### config.mk
export PLATFORM = ihp-sg13g2
export DESIGN_NAME = tx_byte_buffer_flat
export DESIGN_NICKNAME = d
export VERILOG_FILES = /design/src/rtl/tx_byte_buffer_pkg.sv /design/src/rtl/tx_byte_buffer_if.sv /design/src/rtl/tx_byte_buffer_sync_fifo.sv /design/src/rtl/tx_byte_buffer.sv /design/src/flat_wrapper.sv
export SDC_FILE = /design/constraint.sdc
export NUM_CORES = 1
export LEC_CHECK = 0
export BUFFER_PORTS_ARGS = -buffer_cell sg13g2_buf_4
export CAP_MARGIN = 10
export CELL_PAD_IN_SITES_DETAIL_PLACEMENT = 1
export CELL_PAD_IN_SITES_GLOBAL_PLACEMENT = 1
export CORE_MARGIN = 20
export CORE_UTILIZATION = 50
export DETAILED_ROUTE_END_ITERATION = 10
export PLACE_DENSITY = 0.81
export SYNTH_ARGS = -nofsm -noshare
export SYNTH_HDL_FRONTEND = slang
export SYNTH_HIERARCHICAL = 1
export SYNTH_SLANG_ARGS = --single-unit
### constraint.sdc
create_clock -name clk -period 1.82 [get_ports clk]
set_input_delay 0.364 -clock clk [delete_from_list [all_inputs] [get_ports clk]]
set_output_delay 0.364 -clock clk [all_outputs]
set_load 0.05 [all_outputs]
### src/rtl/tx_byte_buffer_pkg.sv
// Shared definitions for the UART transmit byte buffer: byte width and
// sequencer state encoding.
package tx_byte_buffer_pkg;

  localparam int unsigned WIDTH = 8;

  typedef enum logic [1:0] {
    IDLE    = 2'd0,
    HOLD    = 2'd1,
    WAIT_HI = 2'd2,
    WAIT_LO = 2'd3
  } tx_state_e;

endpackage

### src/rtl/tx_byte_buffer_if.sv
// Bus between sys_control / UART TX side and tx_byte_buffer.
// The master drives pushes and the synchronized busy flag; the slave is the buffer.
interface tx_byte_buffer_if
  import tx_byte_buffer_pkg::*;
#(
  parameter int unsigned DEPTH = 8
) ();

  logic                   wr_valid_in;
  logic [WIDTH-1:0]       wr_data_in;
  logic                   busy_in;
  logic                   tx_valid_out;
  logic [WIDTH-1:0]       tx_data_out;
  logic                   full_out;
  logic                   empty_out;
  logic [$clog2(DEPTH):0] count_out;
  logic                   overflow_out;
  logic                   timeout_out;

  modport master (
    output wr_valid_in, wr_data_in, busy_in,
    input  tx_valid_out, tx_data_out, full_out, empty_out, count_out,
           overflow_out, timeout_out
  );

  modport slave (
    input  wr_valid_in, wr_data_in, busy_in,
    output tx_valid_out, tx_data_out, full_out, empty_out, count_out,
           overflow_out, timeout_out
  );

endinterface

### src/rtl/tx_byte_buffer_sync_fifo.sv
// Single-clock circular byte FIFO with occupancy count and a registered
// overflow pulse for pushes rejected while full.
module sync_fifo
  import tx_byte_buffer_pkg::*;
#(
  parameter int unsigned DEPTH = 8
) (
  input  logic                   clk,
  input  logic                   rst_n,
  input  logic                   push_i,
  input  logic [WIDTH-1:0]       push_data_i,
  input  logic                   pop_i,
  output logic [WIDTH-1:0]       head_o,
  output logic                   full_o,
  output logic                   empty_o,
  output logic [$clog2(DEPTH):0] count_o,
  output logic                   overflow_o
);

  localparam int unsigned AW = $clog2(DEPTH);
  localparam int unsigned CW = AW + 1;
  localparam logic [CW-1:0] FULL_CNT = CW'(DEPTH);

  logic [WIDTH-1:0] mem_q [DEPTH];
  logic [AW-1:0]    wr_ptr_q, rd_ptr_q;
  logic [CW-1:0]    count_q, count_d;
  logic             overflow_q;
  logic             do_push, do_pop;

  assign full_o     = (count_q == FULL_CNT);
  assign empty_o    = (count_q == '0);
  assign count_o    = count_q;
  assign overflow_o = overflow_q;
  assign head_o     = mem_q[rd_ptr_q];

  // Full is judged on pre-edge occupancy, so a same-edge pop never frees room.
  assign do_push = push_i && !full_o;
  assign do_pop  = pop_i && !empty_o;

  always_comb begin
    count_d = count_q;
    case ({do_push, do_pop})
      2'b10:   count_d = count_q + 1'b1;
      2'b01:   count_d = count_q - 1'b1;
      default: count_d = count_q;
    endcase
  end

  always_ff @(posedge clk) begin
    if (do_push) begin
      mem_q[wr_ptr_q] <= push_data_i;
    end
  end

  always_ff @(posedge clk or negedge rst_n) begin
    if (!rst_n) begin
      wr_ptr_q   <= '0;
      rd_ptr_q   <= '0;
      count_q    <= '0;
      overflow_q <= 1'b0;
    end else begin
      if (do_push) wr_ptr_q <= wr_ptr_q + 1'b1;
      if (do_pop)  rd_ptr_q <= rd_ptr_q + 1'b1;
      count_q    <= count_d;
      overflow_q <= push_i && full_o;
    end
  end

endmodule

### src/rtl/tx_byte_buffer.sv
// Byte FIFO plus transmit sequencer: issues one byte as a stretched valid,
// then paces the next byte on the synchronized UART TX busy handshake.
module tx_byte_buffer
  import tx_byte_buffer_pkg::*;
#(
  parameter int unsigned DEPTH       = 8,
  parameter int unsigned HOLD_CYCLES = 4,
  parameter int unsigned TIMEOUT     = 1024
) (
  input  logic             clk,
  input  logic             reset_n,
  tx_byte_buffer_if.slave  bus
);

  localparam int unsigned HW = $clog2(HOLD_CYCLES) + 1;
  localparam logic [HW-1:0] HOLD_LOAD = HW'(HOLD_CYCLES - 1);
  localparam logic [15:0]   TMO_LOAD  = 16'(TIMEOUT - 1);

  tx_state_e        state_q, state_d;
  logic [HW-1:0]    hold_q, hold_d;
  logic [15:0]      tmo_q, tmo_d;
  logic [WIDTH-1:0] data_q, data_d;
  logic             valid_q;
  logic             tmo_pulse_q, tmo_pulse_d;
  logic             pop;
  logic             fifo_empty;
  logic [WIDTH-1:0] fifo_head;

  sync_fifo #(.DEPTH(DEPTH)) u_fifo (
    .clk         (clk),
    .rst_n       (reset_n),
    .push_i      (bus.wr_valid_in),
    .push_data_i (bus.wr_data_in),
    .pop_i       (pop),
    .head_o      (fifo_head),
    .full_o      (bus.full_out),
    .empty_o     (fifo_empty),
    .count_o     (bus.count_out),
    .overflow_o  (bus.overflow_out)
  );

  assign bus.empty_out    = fifo_empty;
  assign bus.tx_valid_out = valid_q;
  assign bus.tx_data_out  = data_q;
  assign bus.timeout_out  = tmo_pulse_q;

  always_comb begin
    state_d     = state_q;
    hold_d      = hold_q;
    tmo_d       = tmo_q;
    data_d      = data_q;
    pop         = 1'b0;
    tmo_pulse_d = 1'b0;
    case (state_q)
      IDLE: begin
        if (!fifo_empty) begin
          pop     = 1'b1;
          data_d  = fifo_head;
          hold_d  = HOLD_LOAD;
          state_d = HOLD;
        end
      end
      HOLD: begin
        if (hold_q == '0) begin
          tmo_d   = TMO_LOAD;
          state_d = WAIT_HI;
        end else begin
          hold_d = hold_q - 1'b1;
        end
      end
      WAIT_HI: begin
        // Busy already high on entry is accepted as the rise.
        if (bus.busy_in) begin
          state_d = WAIT_LO;
        end else if (tmo_q == '0) begin
          tmo_pulse_d = 1'b1;
          state_d     = IDLE;
        end else begin
          tmo_d = tmo_q - 1'b1;
        end
      end
      WAIT_LO: begin
        if (!bus.busy_in) state_d = IDLE;
      end
      default: state_d = IDLE;
    endcase
  end

  always_ff @(posedge clk or negedge reset_n) begin
    if (!reset_n) begin
      state_q     <= IDLE;
      hold_q      <= '0;
      tmo_q       <= '0;
      data_q      <= '0;
      valid_q     <= 1'b0;
      tmo_pulse_q <= 1'b0;
    end else begin
      state_q     <= state_d;
      hold_q      <= hold_d;
      tmo_q       <= tmo_d;
      data_q      <= data_d;
      valid_q     <= (state_d == HOLD);
      tmo_pulse_q <= tmo_pulse_d;
    end
  end

endmodule

### src/flat_wrapper.sv
// flat-port wrapper written by rule: the top's interface ports become plain ports
module tx_byte_buffer_flat import tx_byte_buffer_pkg::*;
#(
  parameter int unsigned DEPTH       = 8,
  parameter int unsigned HOLD_CYCLES = 4,
  parameter int unsigned TIMEOUT     = 1024
)
  (clk, reset_n, bus_wr_valid_in, bus_wr_data_in, bus_busy_in, bus_tx_valid_out, bus_tx_data_out, bus_full_out, bus_empty_out, bus_count_out, bus_overflow_out, bus_timeout_out);
  tx_byte_buffer_if #(.DEPTH(DEPTH)) bus_i ();
  input  logic clk;
  input  logic reset_n;
  input wire logic [$bits(bus_i.wr_valid_in)-1:0] bus_wr_valid_in;
  input wire logic [$bits(bus_i.wr_data_in)-1:0] bus_wr_data_in;
  input wire logic [$bits(bus_i.busy_in)-1:0] bus_busy_in;
  output wire logic [$bits(bus_i.tx_valid_out)-1:0] bus_tx_valid_out;
  output wire logic [$bits(bus_i.tx_data_out)-1:0] bus_tx_data_out;
  output wire logic [$bits(bus_i.full_out)-1:0] bus_full_out;
  output wire logic [$bits(bus_i.empty_out)-1:0] bus_empty_out;
  output wire logic [$bits(bus_i.count_out)-1:0] bus_count_out;
  output wire logic [$bits(bus_i.overflow_out)-1:0] bus_overflow_out;
  output wire logic [$bits(bus_i.timeout_out)-1:0] bus_timeout_out;
  assign bus_i.wr_valid_in = bus_wr_valid_in;
  assign bus_i.wr_data_in = bus_wr_data_in;
  assign bus_i.busy_in = bus_busy_in;
  assign bus_tx_valid_out = bus_i.tx_valid_out;
  assign bus_tx_data_out = bus_i.tx_data_out;
  assign bus_full_out = bus_i.full_out;
  assign bus_empty_out = bus_i.empty_out;
  assign bus_count_out = bus_i.count_out;
  assign bus_overflow_out = bus_i.overflow_out;
  assign bus_timeout_out = bus_i.timeout_out;
  tx_byte_buffer #(.DEPTH(DEPTH), .HOLD_CYCLES(HOLD_CYCLES), .TIMEOUT(TIMEOUT)) u_core (.clk(clk), .reset_n(reset_n), .bus(bus_i));
endmodule
## Word level (Yosys, flattened, before mapping)

Memory sizes are Yosys's and may differ from the RTL's. A register that Yosys moved wholly into a read port is not among the register bits.
Index checks and enable logic that the tools add are counted.

| word-level totals | value |
|---|---|
| memories | 1 |
| ROM bits | 0 |
| output and inout port bits | 17 |
| word-level logic and storage cells | 66 |
| latch bits | 0 |
| bits in writable memories | 64 |
| register bits after elaboration | 34 |
| input port bits | 12 |

| operators by class | value |
|---|---|
| add/subtract/negate cells | 6 |
| multipliers | 0 |
| equal/unequal tests | 12 |
| muxes and demuxes | 21 |
| magnitude comparators | 0 |
| div/mod/pow operators | 0 |
| shift operators | 0 |
| reduce and logical (&&, ||, !) cells | 16 |
| bitwise logic cells | 1 |

Memories:

| memory | words | width | read ports | clocked after memory_dff | wr ports | RTL line | RTL |
|---|---|---|---|---|---|---|---|
| u_core.u_fifo.mem_q | 8 | 8 | 1 | 1 | 1 | tx_byte_buffer_sync_fifo.sv:24 | `logic [WIDTH-1:0] mem_q [DEPTH];` |

Operators with widths:

| cell | count |
|---|---|
| two-way mux 16 bit | 3 |
| case mux 16 bit (2 select lines) | 1 |
| zero test 16 bit | 1 |
| subtractor 16 x 1 -> 16 bit (second input constant) | 1 |
| two-way mux 2 bit | 5 |
| != test 2 bit (second input constant) | 4 |
| case mux 2 bit (4 select lines) | 1 |
| case mux 4 bit (2 select lines) | 1 |
| two-way mux 1 bit | 7 |
| adder 3 x 1 -> 3 bit (second input constant) | 2 |
| equality test 2 x 1 -> 1 bit (second input constant) | 3 |
| equality test 2 bit (second input constant) | 3 |
| two-way mux 3 bit | 2 |
| case mux 3 bit (2 select lines) | 1 |
| nonzero test 2 bit | 3 |
| adder 4 x 1 -> 4 bit (second input constant) | 1 |
| equality test 4 bit (second input constant) | 1 |
| zero test 4 bit | 1 |
| AND reduction 4 bit | 1 |
| subtractor 4 x 1 -> 4 bit (second input constant) | 1 |
| logical AND 1 bit | 3 |
| zero test 1 bit | 3 |
| zero test 3 bit | 1 |
| AND reduction 3 bit | 1 |
| other kinds (5) | 5 |

## Depth between registers and ports, before layout

Gate-level depths: netlist of the first run.

| logic depth | value |
|---|---|
| depth after elaboration | 6 |
| mapped depth | 7 |
| gate-level depth less buffers | 6 |

## By module

The synthesis of the first run kept the hierarchy.

By module, submodules not included:

| module | cells an instance | area each (sq um) | seq. area each (sq um) | times used |
|---|---|---|---|---|
| sync_fifo | 235 | 6319.5 | 3674.2 | 1 |
| tx_byte_buffer | 150 | 2745.1 | 1518.7 | 1 |

## Worst setup path before layout of the first run

OpenSTA, ideal clock, no wires.

| path | value |
|---|---|
| kind | register -> register |
| from | register u_core.u_fifo.count_q[2] (netlist: u_core/u_fifo/count_o[2]) |
| to | register u_core.u_fifo.count_q[2] (netlist: u_core/u_fifo/count_o[2]) |
| setup slack | -354 ps |
| cell stages (with the launch flop) | 8 |
| clock period less this slack | 2174 ps |
| data required time | 1687 ps |
| setup time | 133 ps |
| path buffers | 1 |
| arrival time | 2040 ps |
| path through | dfrbpq_1 -> nor4_1 -> nor3_1 -> buf_1 -> nand3b_1 -> nor2_1 -> or3_1 -> o21ai_1 |

| on the way | value |
|---|---|
| word-level cells in the longest chain between the ends | 6 |
| elaborated cells between the ends (all ways) | 14 |
| classes of those cells | 2 x add/sub; 3 x eq/ne; 3 x mux; 6 x reduce/logical |

RTL lines:

| item | RTL line | RTL |
|---|---|---|
| start, declared | tx_byte_buffer_sync_fifo.sv:26 | `logic [CW-1:0] count_q, count_d;` |
| start signal, assigned | tx_byte_buffer_sync_fifo.sv:64 | `count_q <= count_d;` |
| zero test 4 bit (*) | tx_byte_buffer_sync_fifo.sv:31 | `assign empty_o = (count_q == '0);` |
| via bus_empty_out | flat_wrapper.sv:18 | `output wire logic [$bits(bus_i.empty_out)-1:0] bus_empty_out;` |
| two-way mux 1 bit (*) | tx_byte_buffer.sv:56 | `if (!fifo_empty) begin` |
| two-way mux 1 bit (*) | tx_byte_buffer.sv:54 | `case (state_q)` |
| via u_core.pop | tx_byte_buffer.sv:25 | `logic pop;` |
| logical AND 1 bit (*) | tx_byte_buffer_sync_fifo.sv:38 | `assign do_pop = pop_i && !empty_o;` |
| equality test 2 x 1 -> 1 bit or equality test 2 bit (tied branches) | tx_byte_buffer_sync_fifo.sv:42 | `case ({do_push, do_pop})` |
| case mux 4 bit (2 select lines) or nonzero test 2 bit (tied branches) | n/a |  |

Mark *: on every way through the listed nets, which the timed path passes. The rest lies on a longest branch.
A chain may end at the register's enable or synchronous reset.

## Worst setup path after layout of the first run

| path | value |
|---|---|
| from | register u_core.u_fifo.count_q[3] (netlist: u_core/u_fifo/count_o[3]) |
| to | register u_core.u_fifo.count_q[2] (netlist: u_core/u_fifo/count_o[2]) |

| on the way | value |
|---|---|
| word-level cells in the longest chain between the ends | 6 |
| elaborated cells between the ends (all ways) | 12 |
| classes of those cells | 3 x eq/ne; 3 x mux; 6 x reduce/logical |

RTL lines:

| item | RTL line |
|---|---|
| zero test 4 bit | tx_byte_buffer_sync_fifo.sv:31 |
| two-way mux 1 bit | tx_byte_buffer.sv:56 |
| two-way mux 1 bit | tx_byte_buffer.sv:54 |
| logical AND 1 bit | tx_byte_buffer_sync_fifo.sv:38 |
| equality test 2 x 1 -> 1 bit or equality test 2 bit (tied branches) | tx_byte_buffer_sync_fifo.sv:42 |
| case mux 4 bit (2 select lines) or nonzero test 2 bit (tied branches) | n/a |

Several ways; a longest one is shown, not always the timed one.

==> results of run 1 <==
==> per-layer routing <==
metal	wire length, um	global-route usage [%]	vias up
Metal5	0	0	-
Metal4	259	0	0
Metal3	6190	10.3	33
Metal2	8490	18.0	1489
Metal1	-	-	1680
==> layout make-up <==
class | instances | area share [%]
inverter | 14 | 0.784
multi-input combinational | 246 | 34.8
timing repair buffer | 54 | 6.05
tie | 64 | 4.46
sequential | 106 | 49.9
clock buffer | 17 | 3.76
clock inverter | 6 | 0.314
==> registers in the layout (all words and copies together), names as in the netlist <==
| name | cells |
|---|---|
| u_core/tmo_q | 16 |
| u_core/bus.tx_data_out | 8 |
| u_core/u_fifo/wr_ptr_q | 3 |
| u_core/state_q | 2 |
| u_core/u_fifo/mem_q | 64 |
| u_core/u_fifo/rd_ptr_q | 3 |
| u_core/u_fifo/overflow_o | 1 |
| u_core/bus.timeout_out | 1 |
| u_core/u_fifo/count_o | 4 |
| u_core/bus.tx_valid_out | 1 |
| u_core/hold_q | 3 |
==> worst min-delay path by stage <==
stage / from / to / slack (ps) / cells after the start
2_1_floorplan: u_core/hold_q[2]$_DFFE_PN0P_ / u_core/hold_q[2]$_DFFE_PN0P_ / 250 / 2
3_3_place_gp: u_core/hold_q[2]$_DFFE_PN0P_ / u_core/hold_q[2]$_DFFE_PN0P_ / 260 / 2
3_5_place_dp: u_core/hold_q[2]$_DFFE_PN0P_ / u_core/hold_q[2]$_DFFE_PN0P_ / 280 / 2
4_1_cts: bus_wr_valid_in / u_core/u_fifo/overflow_o$_DFF_PN0_ / 180 / 2
5_1_grt: bus_wr_valid_in / u_core/u_fifo/overflow_o$_DFF_PN0_ / 170 / 2
6_report: bus_wr_valid_in / u_core/u_fifo/overflow_o$_DFF_PN0_ / 190 / 2
==> synth_stat cells (4+ instances only) <==
| cell | count | share of area, % |
|---|---|---|
| nor3_1 | 15 | 1.5 |
| and2_1 | 8 | 0.80 |
| nor2b_1 | 4 | 0.40 |
| nand3b_1 | 4 | 0.56 |
| nor4_1 | 5 | 0.60 |
| a221oi_1 | 7 | 1.1 |
| nand2b_1 | 7 | 0.70 |
| o21ai_1 | 26 | 2.6 |
| mux2_1 | 82 | 16 |
| inv_1 | 13 | 0.78 |
| a21oi_1 | 9 | 0.90 |
| nor2_1 | 13 | 1.0 |
| nand3_1 | 4 | 0.40 |
| a21o_1 | 8 | 1.1 |
| nand2_1 | 11 | 0.88 |
| dfrbpq_1 | 106 | 57 |
| buf_1 | 11 | 0.88 |
| mux4_1 | 16 | 6.7 |
==> cells in the final DEF (no fill, tap or decap), types with 8 or more instances in the layout <==
cell      count
buf_8        18
dfrbpq_1    106
nand2_1      11
mux2_1       82
buf_1        23
inv_1        19
tiehi        64
a21oi_1       9
and2_1        8
nor2_1       13
a21o_1        8
o21ai_1      26
nor3_1       15
buf_4        29
mux4_1       16
==> worst max-delay path, cell delays in order (launching register included) <==
cell	delay, ps
dfrbpq_1	180
buf_1	140
nor4_2	260
nor3_1	140
buf_1	180
nand3b_1	180
nor2_1	160
or3_1	130
o21ai_1	40
==> logic make-up after synthesis <==
| kind of cell | after synthesis |
|---|---|
| AOI/OAI and AO/OA | 53 |
| xor gates and xnor gates | 5 |
| buffers and inverters | 32 |
| DFF | 106 |
| muxes | 98 |
| other | 1 |
| and+or+nand+nor | 90 |
==> power by group through the flow <==
| stage | registers [mW] | logic, mW | clock network, mW |
|---|---|---|---|
| 2_1_floorplan | 5.11 | 1.92 | 0 |
| 3_3_place_gp | 5.09 | 2.60 | 0 |
| 3_5_place_dp | 5.12 | 2.67 | 0 |
| 4_1_cts | 5.09 | 2.69 | 1.25 |
| 5_1_grt | 5.17 | 2.88 | 1.33 |
| 6_report | 5.08 | 2.66 | 1.22 |
==> through the flow <==
step	utilization [%]	cells	hold slack (ps)	cell area, sq um	power, mW
3_5_place_dp	57.8	484	276	9990	7.79
3_3_place_gp	57.8	484	265	9990	7.68
6_report	60.3	507	193	10400	8.96
2_1_floorplan	-	448	251	9530	7.03
5_1_grt	60.3	507	169	10400	9.38
4_1_cts	60.3	507	175	10400	9.04
==> flow_summary.yaml, run 1 <==
place:
  io_buffers: 28
  dp_hpwl_um: 10900
  dpl_worst_slack_ps: 150
  place_congestion: 0.479
final_layout:
  fillers: 1018
  seq_area_sq_mm: 0.00519
  synthToLayoutAreaGrowth_pct: 14.9
  drive_gt1_share_pct: 11.8
  final_nets: 515
  antennaDiodeCount: 0
  multi_input_area_sq_mm: 0.00362
pwr:
  p_leak_nw: 447
  power_frac_comb_pct: 29.7
  p_clk_share_pct: 13.6
  power.density_mw_per_mm2: 860
  internal_power_mw: 6.77
  peakVddDrop_mv: 13.8
  power.share.switching_pct: 24.4
  power_switching_mw: 2.19
  pwr-share-seq_pct: 56.7
timing:
  period_minus_slack_ps: 1550
  rsz0062_at_grt: "false"
  slew_headroom_pct: 68.5
  tns_ps: 0
  setup_violations: 0
  drv_slew: 0
  drv_fanout: 1
  min_period_over_period_pct: 85.2
  finClkSkew_ps: 3.11
  layout_setup_ws_ps: 269
  max_slew.worst_pin.slew_ps: 791
  clock.fmax_ghz: 0.645
  hold_viol: 0
synth:
  synth_comb_area_leader: "multiplexers"
  yosys.cell_types.count: 37
  yosys.area_share.simple_pct: 9.73
  synth_ff_type: "dfrbpq_1"
  yosysSeqAreaShare_pct: 57.3
  netlist_area_sq_mm: 0.00906
  syn_area_per_cell_sq_um: 23.5
  yosys_warnings: 5
  synth_cells: 385
  synth_compound_area_share_pct: 6.14
  synth.area.mux_share_pct: 23.1
  synth_xor_area_share_pct: 0.801
  ys_ff_latch: 106
floorplan:
  die_w_um: 175
  core_sq_mm: 0.0173
  die_area_sq_mm: 0.0305
  tapCellCount: 0
  ios: 29
  die_h_um: 175
  rows: 34
  initial_core_util_pct: 52.5
drt:
  drt_iter0_markers: 218
  vias_per_cell: 6.32
  drc: 0
  post_drt_wl_per_cell_um: 29.5
  wirelength_um: 14900
  vias: 3202
  postRouteAntennaNets: 0
  drt-pass1-iter-count: 4
global_routing:
  grt_pass1_wl_um: 23900
  grt_max_degree: 17
  grt-ovfl-total: 0
  grt_pass1_vias: 3452
  antenna_found_initial: 0
  track_usage_pct: 6.85
clocking:
  clock_latency_ps: 340
  cts_buffer_depth: 2
  htree_levels: 4
  cts_resized: 0
  numCtsBuffers: 17
  ctsHoldBuffers: 0
  postCtsSetupBuffers: 0
  tritoncts: "done"
  clock-sinks: 106
  root_buffer: "buf_4"
  path_clk_slew_ps: 40
worst_setup_path:
  crit_arrival_ps: 1770
  worstReg2RegStart: "u_core/u_fifo/count_o[3]$_DFFE_PN0P_"
  start_kind: "flop"
  worstReg2RegEnd: "u_core/u_fifo/count_o[2]$_DFFE_PN0P_"
  worstSetupEndpointType: "flop"
  crit_path_start: "u_core/u_fifo/count_o[3]$_DFFE_PN0P_"
  crit_required_ps: 2040
  critical_path_class: "flop to flop"
  rrSetupSlack_ps: 270
  crit_end: "u_core/u_fifo/count_o[2]$_DFFE_PN0P_"
  ff2ff_path_depth: 8
  worst-path-max-fanout: 8
worst_hold_path:
  hp-class: "input pin to flop"
status:
  violations: "fanout limit"
  status: "finished, violations left"
job:
  maxCapViolations: 0
Power figures use the tool's default switching activity.
==> run 2: changes to the inputs <==
- PLACE_DENSITY: 0.81 -> default
- PLACE_DENSITY_LB_ADDON: default -> 0.1
==> run 2 against run 1 <==
- the run still ends with fanout limit unresolved
- total power decreased by 0.44%
- sequential power decreased by 0.8%
- global-route usage about the same
- largest cell class unchanged
- largest power group unchanged
==> flow_summary.yaml, run 2 (synthesis gave the netlist of run 1 again) <==
status:
  status: "finished, violations left"
  violations: "fanout limit"
pwr:
  peakVddDrop_mv: 13.1
  p_leak_nw: 453
  power.density_mw_per_mm2: 859
timing:
  finClkSkew_ps: 4.42
  layout_setup_ws_ps: 225
  rsz0062_at_grt: "false"
  drv_slew: 0
  clock.fmax_ghz: 0.627
  setup_violations: 0
  tns_ps: 0
  drv_fanout: 1
  slew_headroom_pct: 69.1
  hold_viol: 0
  period_minus_slack_ps: 1590
  min_period_over_period_pct: 87.6
  max_slew.worst_pin.slew_ps: 774
global_routing:
  grt_max_degree: 17
  antenna_found_initial: 0
  grt_pass1_wl_um: 23700
  grt-ovfl-total: 0
  grt_pass1_vias: 3469
  track_usage_pct: 6.83
worst_setup_path:
  worstReg2RegEnd: "u_core/u_fifo/mem_q[1][2]$_DFFE_PP_"
  worst-path-max-fanout: 8
  critical_path_class: "flop to flop"
  crit_required_ps: 2030
  rrSetupSlack_ps: 230
  crit_path_start: "u_core/u_fifo/count_o[2]$_DFFE_PN0P_"
  crit_end: "u_core/u_fifo/mem_q[1][2]$_DFFE_PP_"
  ff2ff_path_depth: 4
  start_kind: "flop"
  crit_arrival_ps: 1810
  worstSetupEndpointType: "flop"
  worstReg2RegStart: "u_core/u_fifo/count_o[2]$_DFFE_PN0P_"
drt:
  drc: 0
  vias_per_cell: 6.25
  drt-pass1-iter-count: 4
  vias: 3171
  drt_iter0_markers: 120
  postRouteAntennaNets: 0
  post_drt_wl_per_cell_um: 29.4
  wirelength_um: 14900
final_layout:
  antennaDiodeCount: 0
  largest_reg_flops: 64
  final_nets: 515
  final_cell_mix: "dfrbpq_1, mux2_1, tiehi"
  drive_gt1_share_pct: 12.0
  mostFrequentLayoutCell: "dfrbpq_1"
  fillers: 999
  top_register: "u_core/u_fifo/mem_q"
  synthToLayoutAreaGrowth_pct: 14.6
clocking:
  ctsHoldBuffers: 0
  postCtsSetupBuffers: 0
  clock-sinks: 106
  root_buffer: "buf_4"
  htree_levels: 4
  cts_resized: 0
  clock_latency_ps: 340
  path_clk_slew_ps: 40
  tritoncts: "done"
  numCtsBuffers: 17
  cts_buffer_depth: 2
floorplan:
  die_w_um: 175
  tapCellCount: 0
  ios: 29
  rows: 34
  die_h_um: 175
  core_sq_mm: 0.0173
  initial_core_util_pct: 52.5
  die_area_sq_mm: 0.0305
place:
  dp_hpwl_um: 10700
  place_congestion: 0.473
  dpl_worst_slack_ps: 153
  io_buffers: 28
worst_hold_path:
  hp-class: "input pin to flop"
job:
  maxCapViolations: 0
## run 2: cell count changes in the layout (fill, tap and decap cells not counted)
cell,previous run,this run
buf_1,23,22
buf_2,1,4
buf_8,18,16
## run 2: per-stage QoR
step / hold slack (ps) / instances / power [mW] / util [%] / cell area, sq um
2_1_floorplan: 251 / 448 / 7.03 / - / 9530
3_3_place_gp: 269 / 484 / 7.67 / 57.7 / 9960
3_5_place_dp: 268 / 484 / 7.77 / 57.7 / 9960
4_1_cts: 186 / 507 / 9.01 / 60.1 / 10400
5_1_grt: 173 / 507 / 9.35 / 60.1 / 10400
6_report: 200 / 507 / 8.92 / 60.1 / 10400
## run 2: how the worst min path moves through the flow
stage / start / to / slack [ps] / depth (start not counted)
floorplan: u_core/hold_q[2]$_DFFE_PN0P_ / u_core/hold_q[2]$_DFFE_PN0P_ / 250 / 2
global placement: u_core/hold_q[2]$_DFFE_PN0P_ / u_core/hold_q[2]$_DFFE_PN0P_ / 270 / 2
detailed placement: u_core/hold_q[2]$_DFFE_PN0P_ / u_core/hold_q[2]$_DFFE_PN0P_ / 270 / 2
CTS: bus_wr_valid_in / u_core/u_fifo/overflow_o$_DFF_PN0_ / 190 / 2
global route: bus_wr_valid_in / u_core/u_fifo/overflow_o$_DFF_PN0_ / 170 / 2
finish: bus_wr_valid_in / u_core/u_fifo/overflow_o$_DFF_PN0_ / 200 / 2
## run 2: routing by layer
metal   wire, um  GRT usage, %  vias to the layer above
Metal3      6380          10.4                       23
Metal5         0             0                        -
Metal4       103             0                        0
Metal1         -             -                     1684
Metal2      8440          17.8                     1464
## run 2: critical path: stages (launching register included)
cell      delay, ps
dfrbpq_1        290
nor2_2          120
a21oi_1         170
nand3b_1        620
mux2_1          280
## run 2: power breakdown
| group | internal [mW] | total (mW) | switching (mW) |
|---|---|---|---|
| clock | 0.673 | 1.23 | 0.556 |
| sequential | 4.56 | 5.04 | 0.483 |
| combinational | 1.51 | 2.64 | 1.13 |
## run 2: layout make-up
type	count	area [sq um]	share of cell area [%]
sequential	106	5190	50.0
timing repair buffer	54	602	5.80
clock inverter	6	32.7	0.314
inverter	14	81.6	0.786
multi-input combinational	246	3620	34.9
tie	64	464	4.47
clock buffer	17	392	3.77
